### config.mk
export PLATFORM = ihp-sg13g2
export DESIGN_NAME = csr_state
export DESIGN_NICKNAME = d
export VERILOG_FILES = /design/src/rtl/csr_state.sv
export SDC_FILE = /design/constraint.sdc
export NUM_CORES = 1
export LEC_CHECK = 0
export ABC_AREA = 1
export BUFFER_PORTS_ARGS = -buffer_cell sg13g2_buf_4
export CORE_MARGIN = 20
export CORE_UTILIZATION = 45
export CTS_CLUSTER_SIZE = 5
export DETAILED_ROUTE_END_ITERATION = 10
export PLACE_DENSITY = 0.76
export SETUP_SLACK_MARGIN = 0.05
export SYNTH_ARGS = -nofsm -noshare
export SYNTH_HDL_FRONTEND = slang
export SYNTH_SLANG_ARGS = --single-unit
### constraint.sdc
create_clock -name clk -period 7.5 [get_ports clk]
set_clock_uncertainty 0.1 [all_clocks]
set_input_delay 0.375 -clock clk [delete_from_list [all_inputs] [get_ports clk]]
set_output_delay 0.375 -clock clk [all_outputs]
set_load 0.005 [all_outputs]
### src/rtl/csr_state.sv
// Machine-mode CSR state: trap/mret sequencing, counters,
// interrupt arbitration and the one-cycle PC redirect pulse.
package csr_pkg;
    typedef logic [31:0] mcause_t;
    localparam mcause_t CAUSE_ILLEGAL_INSTR = 32'h0000_0002;
    localparam mcause_t CAUSE_ECALL_M       = 32'h0000_000B;
    localparam mcause_t CAUSE_MSI           = 32'h8000_0003;
    localparam mcause_t CAUSE_MTI           = 32'h8000_0007;
    localparam mcause_t CAUSE_MEI           = 32'h8000_000B;
endpackage

module csr_state
    import csr_pkg::*;
#(
    parameter logic [31:0] RESET_MTVEC = 32'h0000_0000
) (
    input  logic        clk,
    input  logic        rst_n,
    input  logic        csr_we,
    input  logic        mie_next,
    input  logic        mpie_next,
    input  logic        mtie_next,
    input  logic        msie_next,
    input  logic        meie_next,
    input  logic [29:0] mtvec_base_next,
    input  logic [63:0] mcycle_next,
    input  logic [63:0] minstret_next,
    input  logic        mcycle_inhibit_next,
    input  logic        minstret_inhibit_next,
    input  logic [31:0] mscratch_next,
    input  logic [31:0] mepc_next,
    input  logic [31:0] mtval_next,
    input  mcause_t     mcause_next,
    output logic        mie,
    output logic        mpie,
    output logic        mtie,
    output logic        msie,
    output logic        meie,
    output logic [29:0] mtvec_base,
    output logic [63:0] mcycle,
    output logic [63:0] minstret,
    output logic        mcycle_inhibit,
    output logic        minstret_inhibit,
    output logic [31:0] mscratch,
    output logic [31:0] mepc,
    output logic [31:0] mtval,
    output mcause_t     mcause,
    input  logic        mtip,
    input  logic        msip,
    input  logic        meip,
    input  logic        instr_retire,
    input  logic        trap_req,
    input  mcause_t     trap_cause,
    input  logic [31:0] trap_pc,
    input  logic [31:0] trap_tval,
    input  logic        mret_req,
    output logic        irq_pending,
    output mcause_t     irq_cause,
    output logic        redirect_valid,
    output logic [31:0] redirect_pc
);

    typedef enum logic {RUN, REDIR} state_t;

    state_t state_q, state_d;

    logic take_trap, take_mret, take_we;
    logic mie_d, mpie_d, mtie_d, msie_d, meie_d;
    logic [29:0] mtvec_base_d;
    logic [63:0] mcycle_d, minstret_d;
    logic mcycle_inh_d, minstret_inh_d;
    logic [31:0] mscratch_d, mepc_d, mtval_d;
    mcause_t mcause_d;
    logic [31:0] redirect_pc_d;
    logic mei, msi, mti;

    assign take_trap = (state_q == RUN) && trap_req;
    assign take_mret = (state_q == RUN) && mret_req && !trap_req;
    assign take_we   = (state_q == RUN) && csr_we
                       && !trap_req && !mret_req;

    always_comb begin
        state_d = state_q;
        unique case (state_q)
            RUN:   if (take_trap || take_mret) state_d = REDIR;
            REDIR: state_d = RUN;
            default: state_d = RUN;
        endcase
    end

    always_comb begin
        mie_d          = mie;
        mpie_d         = mpie;
        mtie_d         = mtie;
        msie_d         = msie;
        meie_d         = meie;
        mtvec_base_d   = mtvec_base;
        mcycle_inh_d   = mcycle_inhibit;
        minstret_inh_d = minstret_inhibit;
        mscratch_d     = mscratch;
        mepc_d         = mepc;
        mtval_d        = mtval;
        mcause_d       = mcause;
        redirect_pc_d  = redirect_pc;
        unique case (1'b1)
            take_trap: begin
                mepc_d        = {trap_pc[31:2], 2'b00};
                mcause_d      = trap_cause;
                mtval_d       = trap_tval;
                mpie_d        = mie;
                mie_d         = 1'b0;
                redirect_pc_d = {mtvec_base, 2'b00};
            end
            take_mret: begin
                mie_d         = mpie;
                mpie_d        = 1'b1;
                redirect_pc_d = mepc;
            end
            take_we: begin
                mie_d          = mie_next;
                mpie_d         = mpie_next;
                mtie_d         = mtie_next;
                msie_d         = msie_next;
                meie_d         = meie_next;
                mtvec_base_d   = mtvec_base_next;
                mcycle_inh_d   = mcycle_inhibit_next;
                minstret_inh_d = minstret_inhibit_next;
                mscratch_d     = mscratch_next;
                mepc_d         = mepc_next;
                mtval_d        = mtval_next;
                mcause_d       = mcause_next;
            end
            default: ;
        endcase
    end

    // Increments use the inhibit value held before this cycle's write
    always_comb begin
        mcycle_d   = mcycle;
        minstret_d = minstret;
        if (take_we)
            mcycle_d = mcycle_next;
        else if (!mcycle_inhibit)
            mcycle_d = mcycle + 64'd1;
        if (take_we)
            minstret_d = minstret_next;
        else if (instr_retire && !minstret_inhibit)
            minstret_d = minstret + 64'd1;
    end

    always_ff @(posedge clk or negedge rst_n) begin
        if (!rst_n) begin
            state_q          <= RUN;
            mie              <= 1'b0;
            mpie             <= 1'b0;
            mtie             <= 1'b0;
            msie             <= 1'b0;
            meie             <= 1'b0;
            mtvec_base       <= RESET_MTVEC[31:2];
            mcycle           <= 64'd0;
            minstret         <= 64'd0;
            mcycle_inhibit   <= 1'b0;
            minstret_inhibit <= 1'b0;
            mscratch         <= 32'd0;
            mepc             <= 32'd0;
            mtval            <= 32'd0;
            mcause           <= 32'd0;
            redirect_pc      <= 32'd0;
        end else begin
            state_q          <= state_d;
            mie              <= mie_d;
            mpie             <= mpie_d;
            mtie             <= mtie_d;
            msie             <= msie_d;
            meie             <= meie_d;
            mtvec_base       <= mtvec_base_d;
            mcycle           <= mcycle_d;
            minstret         <= minstret_d;
            mcycle_inhibit   <= mcycle_inh_d;
            minstret_inhibit <= minstret_inh_d;
            mscratch         <= mscratch_d;
            mepc             <= mepc_d;
            mtval            <= mtval_d;
            mcause           <= mcause_d;
            redirect_pc      <= redirect_pc_d;
        end
    end

    assign redirect_valid = (state_q == REDIR);

    assign mei = meip & meie;
    assign msi = msip & msie;
    assign mti = mtip & mtie;

    assign irq_pending = mie && (mei || msi || mti)
                         && (state_q == RUN);

    always_comb begin
        irq_cause = CAUSE_MTI;
        if (mei)
            irq_cause = CAUSE_MEI;
        else if (msi)
            irq_cause = CAUSE_MSI;
    end

endmodule
==> results of run 1 <==
[cell families (layout without fill, tap and decap cells)]
group	Yosys count	in the layout
compound gates	529	529
xor+xnor	40	40
buf+inv	371	1240
flops	326	326
mux	66	66
other cells	2	30
simple gates	441	441
[per-stage QoR]
stage                     cell area, um^2  hold slack [ns]
after detailed placement            40100            0.194
after floorplan                     29300            0.176
after global routing                44500           0.0125
after CTS                           44500          0.00689
after global placement              40100            0.189
final                               44500           0.0437
[cell usage after synthesis, drive strengths merged, types with 5 or more instances]
master and instances:
nand3b 9, dfrbpq 326, nand2b 23, inv 238, a21o 13, a221oi 5
nand3 59, and2 9, a21oi 51, nor2 92, xnor2 29, nor3 44
mux2 66, nand4 20, nor2b 16, o21ai 254, a22oi 206, xor2 11
nand2 164, buf 133
[sequential cells by signal, indices dropped and copies added, names as in the netlist]
register / cells
mcause: 32
mcycle: 64
mcycle_inhibit: 1
meie: 1
mepc: 32
mie: 1
minstret: 64
minstret_inhibit: 1
mpie: 1
mscratch: 32
msie: 1
mtie: 1
mtval: 32
mtvec_base: 30
redirect_pc: 32
redirect_valid: 1
[power by group through the flow]
stage	clock [mW]	combinational [mW]	sequential, mW
3_3_place_gp	0	1.55	3.38
2_1_floorplan	0	0.547	3.30
6_report	2.58	1.59	3.40
3_5_place_dp	0	1.58	3.41
5_1_grt	2.65	1.72	3.45
4_1_cts	2.58	1.60	3.40
[critical path: cells and delay by family, from the launching register on]
| kind | cells | cell delay (ns) |
|---|---|---|
| simple gates | 18 | 3.19 |
| flops | 1 | 0.19 |
| compound gates | 2 | 0.14 |
| buf+inv | 1 | 0.08 |
[how the worst min path moves through the flow]
stage,from,end,slack (ns),cells after the start
2_1_floorplan,redirect_pc[0],redirect_pc[0],0.18,2
3_3_place_gp,redirect_pc[1],redirect_pc[1],0.19,2
3_5_place_dp,mtval[7],mtval[7],0.19,2
4_1_cts,mepc_next[0],mepc[0],0.007,3
5_1_grt,mepc_next[0],mepc[0],0.01,3
6_report,mepc_next[0],mepc[0],0.04,3
[area by class of cell]
type / count / area (um^2) / area share, %
clock inverter: 1 / 5.44 / 0.0122
multi-input combinational: 1076 / 10800 / 24.3
clock buffer: 98 / 4400 / 9.89
sequential: 326 / 16000 / 35.9
tie: 30 / 218 / 0.489
inverter: 238 / 1300 / 2.91
timing repair buffer: 903 / 11800 / 26.5
[routing by layer]
metal | GRT usage (%) | vias up | wire length, um
Metal1 | - | 8096 | -
Metal2 | 33.6 | 8130 | 47800
Metal3 | 24.7 | 566 | 48100
Metal4 | 0.513 | 19 | 4090
Metal5 | 0.0520 | - | 230
==> metrics.md, run 1 <==
| Metric | Value |
|---|---|
| Max Freq | 263 MHz |
| Flops & latches, synth | 326 |
| WP data required | 7.68 ns |
| Simple-gate share of the synthesized area | 12.9% |
| Worst r2r path cells | 21 |
| P&R area growth vs syn | 52.9% |
| Total Wirelength | 100000 um |
| Reg2reg start | minstret[1] |
| Syn Inst Count | 1775 |
| # Taps | 0 |
| Most common cell after layout, fill and taps aside | buf_4 |
| Clk pwr share | 34.0% |
| Finished Layout Cells | 2672 |
| Share of the synthesized area in the top cell type | 54.9% |
| H-tree levels | 4 |
| Post-CTS Resized | 0 |
| Layout Nets | 3056 |
| Fraction of layout cells with a size suffix above 1 | 31.7% |
| Rel. slew slack | 81.0% |
| Tcrit/Tclk final | 50.7% |
| Comb pwr share | 21.0% |
| First-pass GRT wire length | 140000 um |
| CP startpoint | minstret[1] |
| Setup CP Type | reg2reg |
| Avg WL per Cell | 37.5 um |
| Total Power | 7.58 mW |
| Die width | 294 um |
| Worst-skew pair later-pin latency | 0.40 ns |
| Syn Area/Cell | 16.4 um^2 |
| RSZ-0062 raised after global routing | false |
| Worst slew pin tran | 0.478 ns |
| Core box area | 63300 um^2 |
| Vias in the first global route | 16800 |
| R2R Setup Slk | 3.70 ns |
| Clock transition at path regs | 0.02 ns |
| CP cell instances | nand2_1 > nor3_2 > nand4_1 > nor3_2 > nand4_1 > nor3_2 > nand4_1 > nor2_1 > nand2_2 > nor2b_2 > nand2_1 > nor2_1 > inv_1 > nor2_2 > nand3_1 > nor3_2 > nand2_1 > nand2_1 > nand3_1 > o21ai_1 > o21ai_1 |
| Compound-Gate Fraction of Synth Area | 18.0% |
| Antenna cells | 0 |
| Vias post-DR | 16800 |
| VDD IR max | 3.69 mV |
| Antenna violations before repair | 0 |
| End point of the critical path | minstret[47] |
| Most area-hungry cell type in the Yosys netlist | dfrbpq_1 |
| CP Capture Type | flip-flop |
| Antenna-violating nets left | 0 |
| Leak Pwr | 1640 nW |
| Mux contribution to synthesized area | 4.12% |
| Max incr delay on CP | 0.40 ns |
| # fillers | 2757 |
| Drt pass-1 iters | 5 |
| Final core utilization | 70.2% |
| Status | complete, but fails checks |
| Post-CTS Hold Fix Bufs | 0 |
| Placed Cells | 2573 |
| # rows | 66 |
| # Post-CTS Setup Buffers | 0 |
| Max-fanout violation count | 1 |
| Failing checks | max-fanout violations |
| Sw frac | 23.6% |
| Commonest cells after routing, fill and taps aside | buf_4 (724), dfrbpq_1 (326), o21ai_1 (254) |
| Crit path max-delay cell type | nand4_1 |
| Max cap viols | 0 |
| DRC viols | 0 |
| Cell-internal power | 5.79 mW |
| Clock buffer count from CTS | 83 |
| Main combinational cell family by area after synthesis | compound AO/OA/AOI/OAI gates |
| Min cycle time layout | 3.80 ns |
| Share of the yosys chip area belonging to registers | 54.9% |
| Pre-CTS WS | 3.75 ns |
| Sequential power share | 44.9% |
| Mapped Area | 29100 um^2 |
| Die height | 294 um |
| PortBufs | 724 |
| Synth area leaders | dfrbpq_1 (55%), o21ai_1 (7.9%), a22oi_1 (7.7%) |
| Global-route usage over all layers | 14.5% |
| Slew Limit Fails | 0 |
| Root Driver | buf_8 |
| Die area | 86600 um^2 |
| Post-Route Setup TNS | 0 ns |
| Largest net degree at the start of global routing | 17 |
| Synth Warn # | 1 |
| CTS tree | built |
| Prevailing post-synth register cell | dfrbpq_1 |
| Setup Viol. Count Final | 0 |
| Initial Util | 45.9% |
| Fin worst setup slack | 3.70 ns |
| Clk buf depth | 3 |
| GRT overflow | 0 |
| Power Dens Cells | 170 nW/um^2 |
| Dpl hpwl | 82600 um |
| # IOs | 757 |
| Crit Path Max Fanout | 8 |
| CP Launch Type | flip-flop |
| CP arrival | 3.98 ns |
| DRT iter0 DRCs | 1048 |
| Xor/xnor cell area share of the yosys netlist | 2.00% |
| NetSw | 1.79 mW |
| Via-per-instance ratio | 6.29 |
| Final hold violations | 0 |
| Hold WC Path Type | in2reg |
| CTS sink cnt | 326 |
| Cell variety after synth | 33 |
| Gp weighted congestion | 0.627 |
| Worst reg2reg endpoint | minstret[47] |
Note: power is estimated with default switching activity, not from simulation.
==> run 2: changes to the inputs <==
==> constraint.sdc (replaced) <==
create_clock -name clk -period 3.69 [get_ports clk]
set_clock_uncertainty 0.1 [all_clocks]
set_input_delay 0.1845 -clock clk [delete_from_list [all_inputs] [get_ports clk]]
set_output_delay 0.1845 -clock clk [all_outputs]
set_load 0.005 [all_outputs]
==> metrics.md, run 2 (synthesis results as in run 1) <==
| Metric | Value |
|---|---|
| Status | complete, but fails checks |
| Failing checks | max-fanout violations |
| DRC viols | 0 (unchanged) |
| Antenna cells | 0 (unchanged) |
| Clock transition at path regs | 0.02 ns (about the same) |
| Drt pass-1 iters | 5 (unchanged) |
| Worst reg2reg endpoint | minstret[45] |
| PortBufs | 724 (unchanged) |
| Tcrit/Tclk final | 91.6% (+41 points) |
| Buf+Inv Stages, Crit Path | 5 (+4) |
| Total Power | 16.1 mW (+110%) |
| Layout Nets | 3457 (+13%) |
| Core box area | 63300 um^2 (unchanged) |
| Leak Pwr | 1460 nW (-11%) |
| Gp weighted congestion | 0.627 (about the same) |
| CP Capture Type | flip-flop |
| CP arrival | 3.55 ns (-0.43 ns) |
| # IOs | 757 (unchanged) |
| Die width | 294 um (unchanged) |
| Setup CP Type | reg2reg |
| CP Launch Type | flip-flop |
| WP data required | 3.86 ns (-3.82 ns) |
| First-pass GRT wire length | 179000 um (+28%) |
| Metal4 wire len | 13300 um (+230%) |
| Clock buffer count from CTS | 83 (unchanged) |
| Largest net degree at the start of global routing | 17 (unchanged) |
| Sequential cell area | 16000 um^2 (unchanged) |
| CP cell instances | nand2_1 > nor3_2 > nand4_1 > buf_2 > nor3_2 > nand4_1 > buf_2 > nor3_2 > nand4_1 > buf_1 > nor2_1 > nand2_2 > nor2b_2 > nand2_1 > nor2_1 > inv_1 > nor2_2 > nand3_1 > buf_4 > nor3_1 > and2_1 > a21oi_1 > o21ai_1 |
| Critical path depth | 23 (+9.5%) |
| Max incr delay on CP | 0.19 ns (-0.21 ns) |
| Global-route usage over all layers | 18.7% (+4.3 points) |
| Rel. slew slack | 82.3% (+1.3 points) |
| Fraction of layout cells with a size suffix above 1 | 27.9% (-3.9 points) |
| Crit Path Max Fanout | 8 (unchanged) |
| Clk buf depth | 3 (unchanged) |
| Via-per-instance ratio | 6.79 (+8.0%) |
| Antenna-violating nets left | 0 (unchanged) |
| Crit path max-delay cell type | dfrbpq_1 |
| CTS sink cnt | 326 (unchanged) |
| Area of the multi-input gates | 10800 um^2 (about the same) |
| DRT iter0 DRCs | 2241 (+110%) |
| Hold WC Path Type | in2reg |
| Die height | 294 um (unchanged) |
| RSZ-0062 raised after global routing | false |
| Biggest regs | mcycle: 64 flops, minstret: 64 flops |
| Antenna violations before repair | 0 (unchanged) |
| Reg2reg start | minstret[1] |
| # fillers | 1911 (-31%) |
| Max Freq | 296 MHz (+12%) |
| P&R area growth vs syn | 75.2% |
| Slew Limit Fails | 0 (unchanged) |
| Setup Viol. Count Final | 0 (unchanged) |
| Die area | 86600 um^2 (unchanged) |
| CTS tree | built |
| Final hold violations | 0 (unchanged) |
| WL Metal2 | 59200 um (+24%) |
| # rows | 66 (unchanged) |
| Commonest cells after routing, fill and taps aside | buf_4 (725), dlygate4sd3_1 (390), dfrbpq_1 (326) |
| Metal3 wire len | 56400 um (+17%) |
| CP startpoint | minstret[1] |
| Worst r2r path cells | 23 (+9.5%) |
| Max-fanout violation count | 1 (unchanged) |
| Most common cell after layout, fill and taps aside | buf_4 |
| Vias in the first global route | 19900 (+18%) |
| Post-Route Setup TNS | 0 ns (unchanged) |
| Delay-heaviest family, CP | simple AND/OR/NAND/NOR gates |
| Avg WL per Cell | 42.2 um (+13%) |
| GRT overflow | 0 (unchanged) |
| End point of the critical path | minstret[45] |
| Power Dens Cells | 316 nW/um^2 (+86%) |
| Initial Util | 45.9% (unchanged) |
| Root Driver | buf_8 |
| VDD IR max | 4.16 mV (+13%) |
| # Taps | 0 (unchanged) |
| Vias post-DR | 20900 (+24%) |
| R2R Setup Slk | 0.31 ns (-3.39 ns) |
| H-tree levels | 4 (unchanged) |
| Total Wirelength | 130000 um (+30%) |
| Dpl hpwl | 83800 um (+1.5%) |
| Min cycle time layout | 3.38 ns (-0.420 ns) |
| Worst-skew pair later-pin latency | 0.41 ns (about the same) |
| Worst slew pin tran | 0.445 ns (-0.0327 ns) |
| Max cap viols | 0 (unchanged) |
==> run 2: area by class of cell <==
class,instances,share of cell area [%]
Multi-Input combinational cell,1076,21.2
Tie cell,30,0.427
Timing Repair Buffer,1304,35.9
Inverter,238,2.54
Sequential cell,326,31.3
Clock inverter,1,0.0107
Clock buffer,98,8.64
==> run 2: timing repair <==
action                                 CTS  global route
hold buffers                           390             0
setup buffers                            0             6
setup endpoints to repair                0             8
endpoints found under the hold margin  298             0
resized for setup                        0             1
==> run 2: per-stage QoR <==
step	setup WS (ns)	hold slack [ns]	utilization, %	instance area [um^2]	instances
global placement	0.485	0.189	63.3	40100	2578
CTS	0.272	0.00706	80.4	50900	3067
floorplan	1.03	0.176	-	29300	1803
global route	0.0720	0.00244	80.4	51000	3073
detailed placement	0.340	0.193	63.3	40100	2578
finish	0.308	0.0437	80.4	51000	3073
==> run 2: worst min-delay path by stage <==
| stage | end | cells after the start | startpoint | slack (ns) |
|---|---|---|---|---|
| after detailed placement | redirect_pc[17] | 2 | redirect_pc[17] | 0.19 |
| after floorplan | mcause[0] | 0 | rst_n | 0.18 |
| after CTS | mpie | 4 | csr_we | 0.007 |
| after global placement | redirect_pc[0] | 2 | redirect_pc[0] | 0.19 |
| after global routing | mpie | 4 | csr_we | 0.002 |
| final | mpie | 4 | csr_we | 0.04 |
==> run 2: power breakdown <==
| group | switching, mW | internal, mW |
|---|---|---|
| clock | 1.52 | 3.80 |
| sequential | 0.809 | 6.21 |
| combinational | 1.76 | 2.00 |
==> run 2: worst register-to-register path: stages (launching register included) <==
cell      delay (ns)
dfrbpq_1        0.19
nand2_1         0.10
nor3_2          0.17
nand4_1         0.15
buf_2           0.11
nor3_2          0.16
nand4_1         0.14
buf_2           0.13
nor3_2          0.12
nand4_1         0.11
buf_1           0.16
nor2_1          0.12
nand2_2         0.10
nor2b_2         0.13
nand2_1         0.12
nor2_1          0.10
inv_1           0.08
nor2_2          0.17
nand3_1         0.14
buf_4           0.12
nor3_1          0.16
and2_1          0.18
a21oi_1         0.10
o21ai_1         0.09
==> run 2: routing by layer <==
layer	part of all wire [%]	track usage [%]
Metal5	0.69	0.328
Metal4	10	3.34
Metal3	43	28.5
Metal2	46	44.7
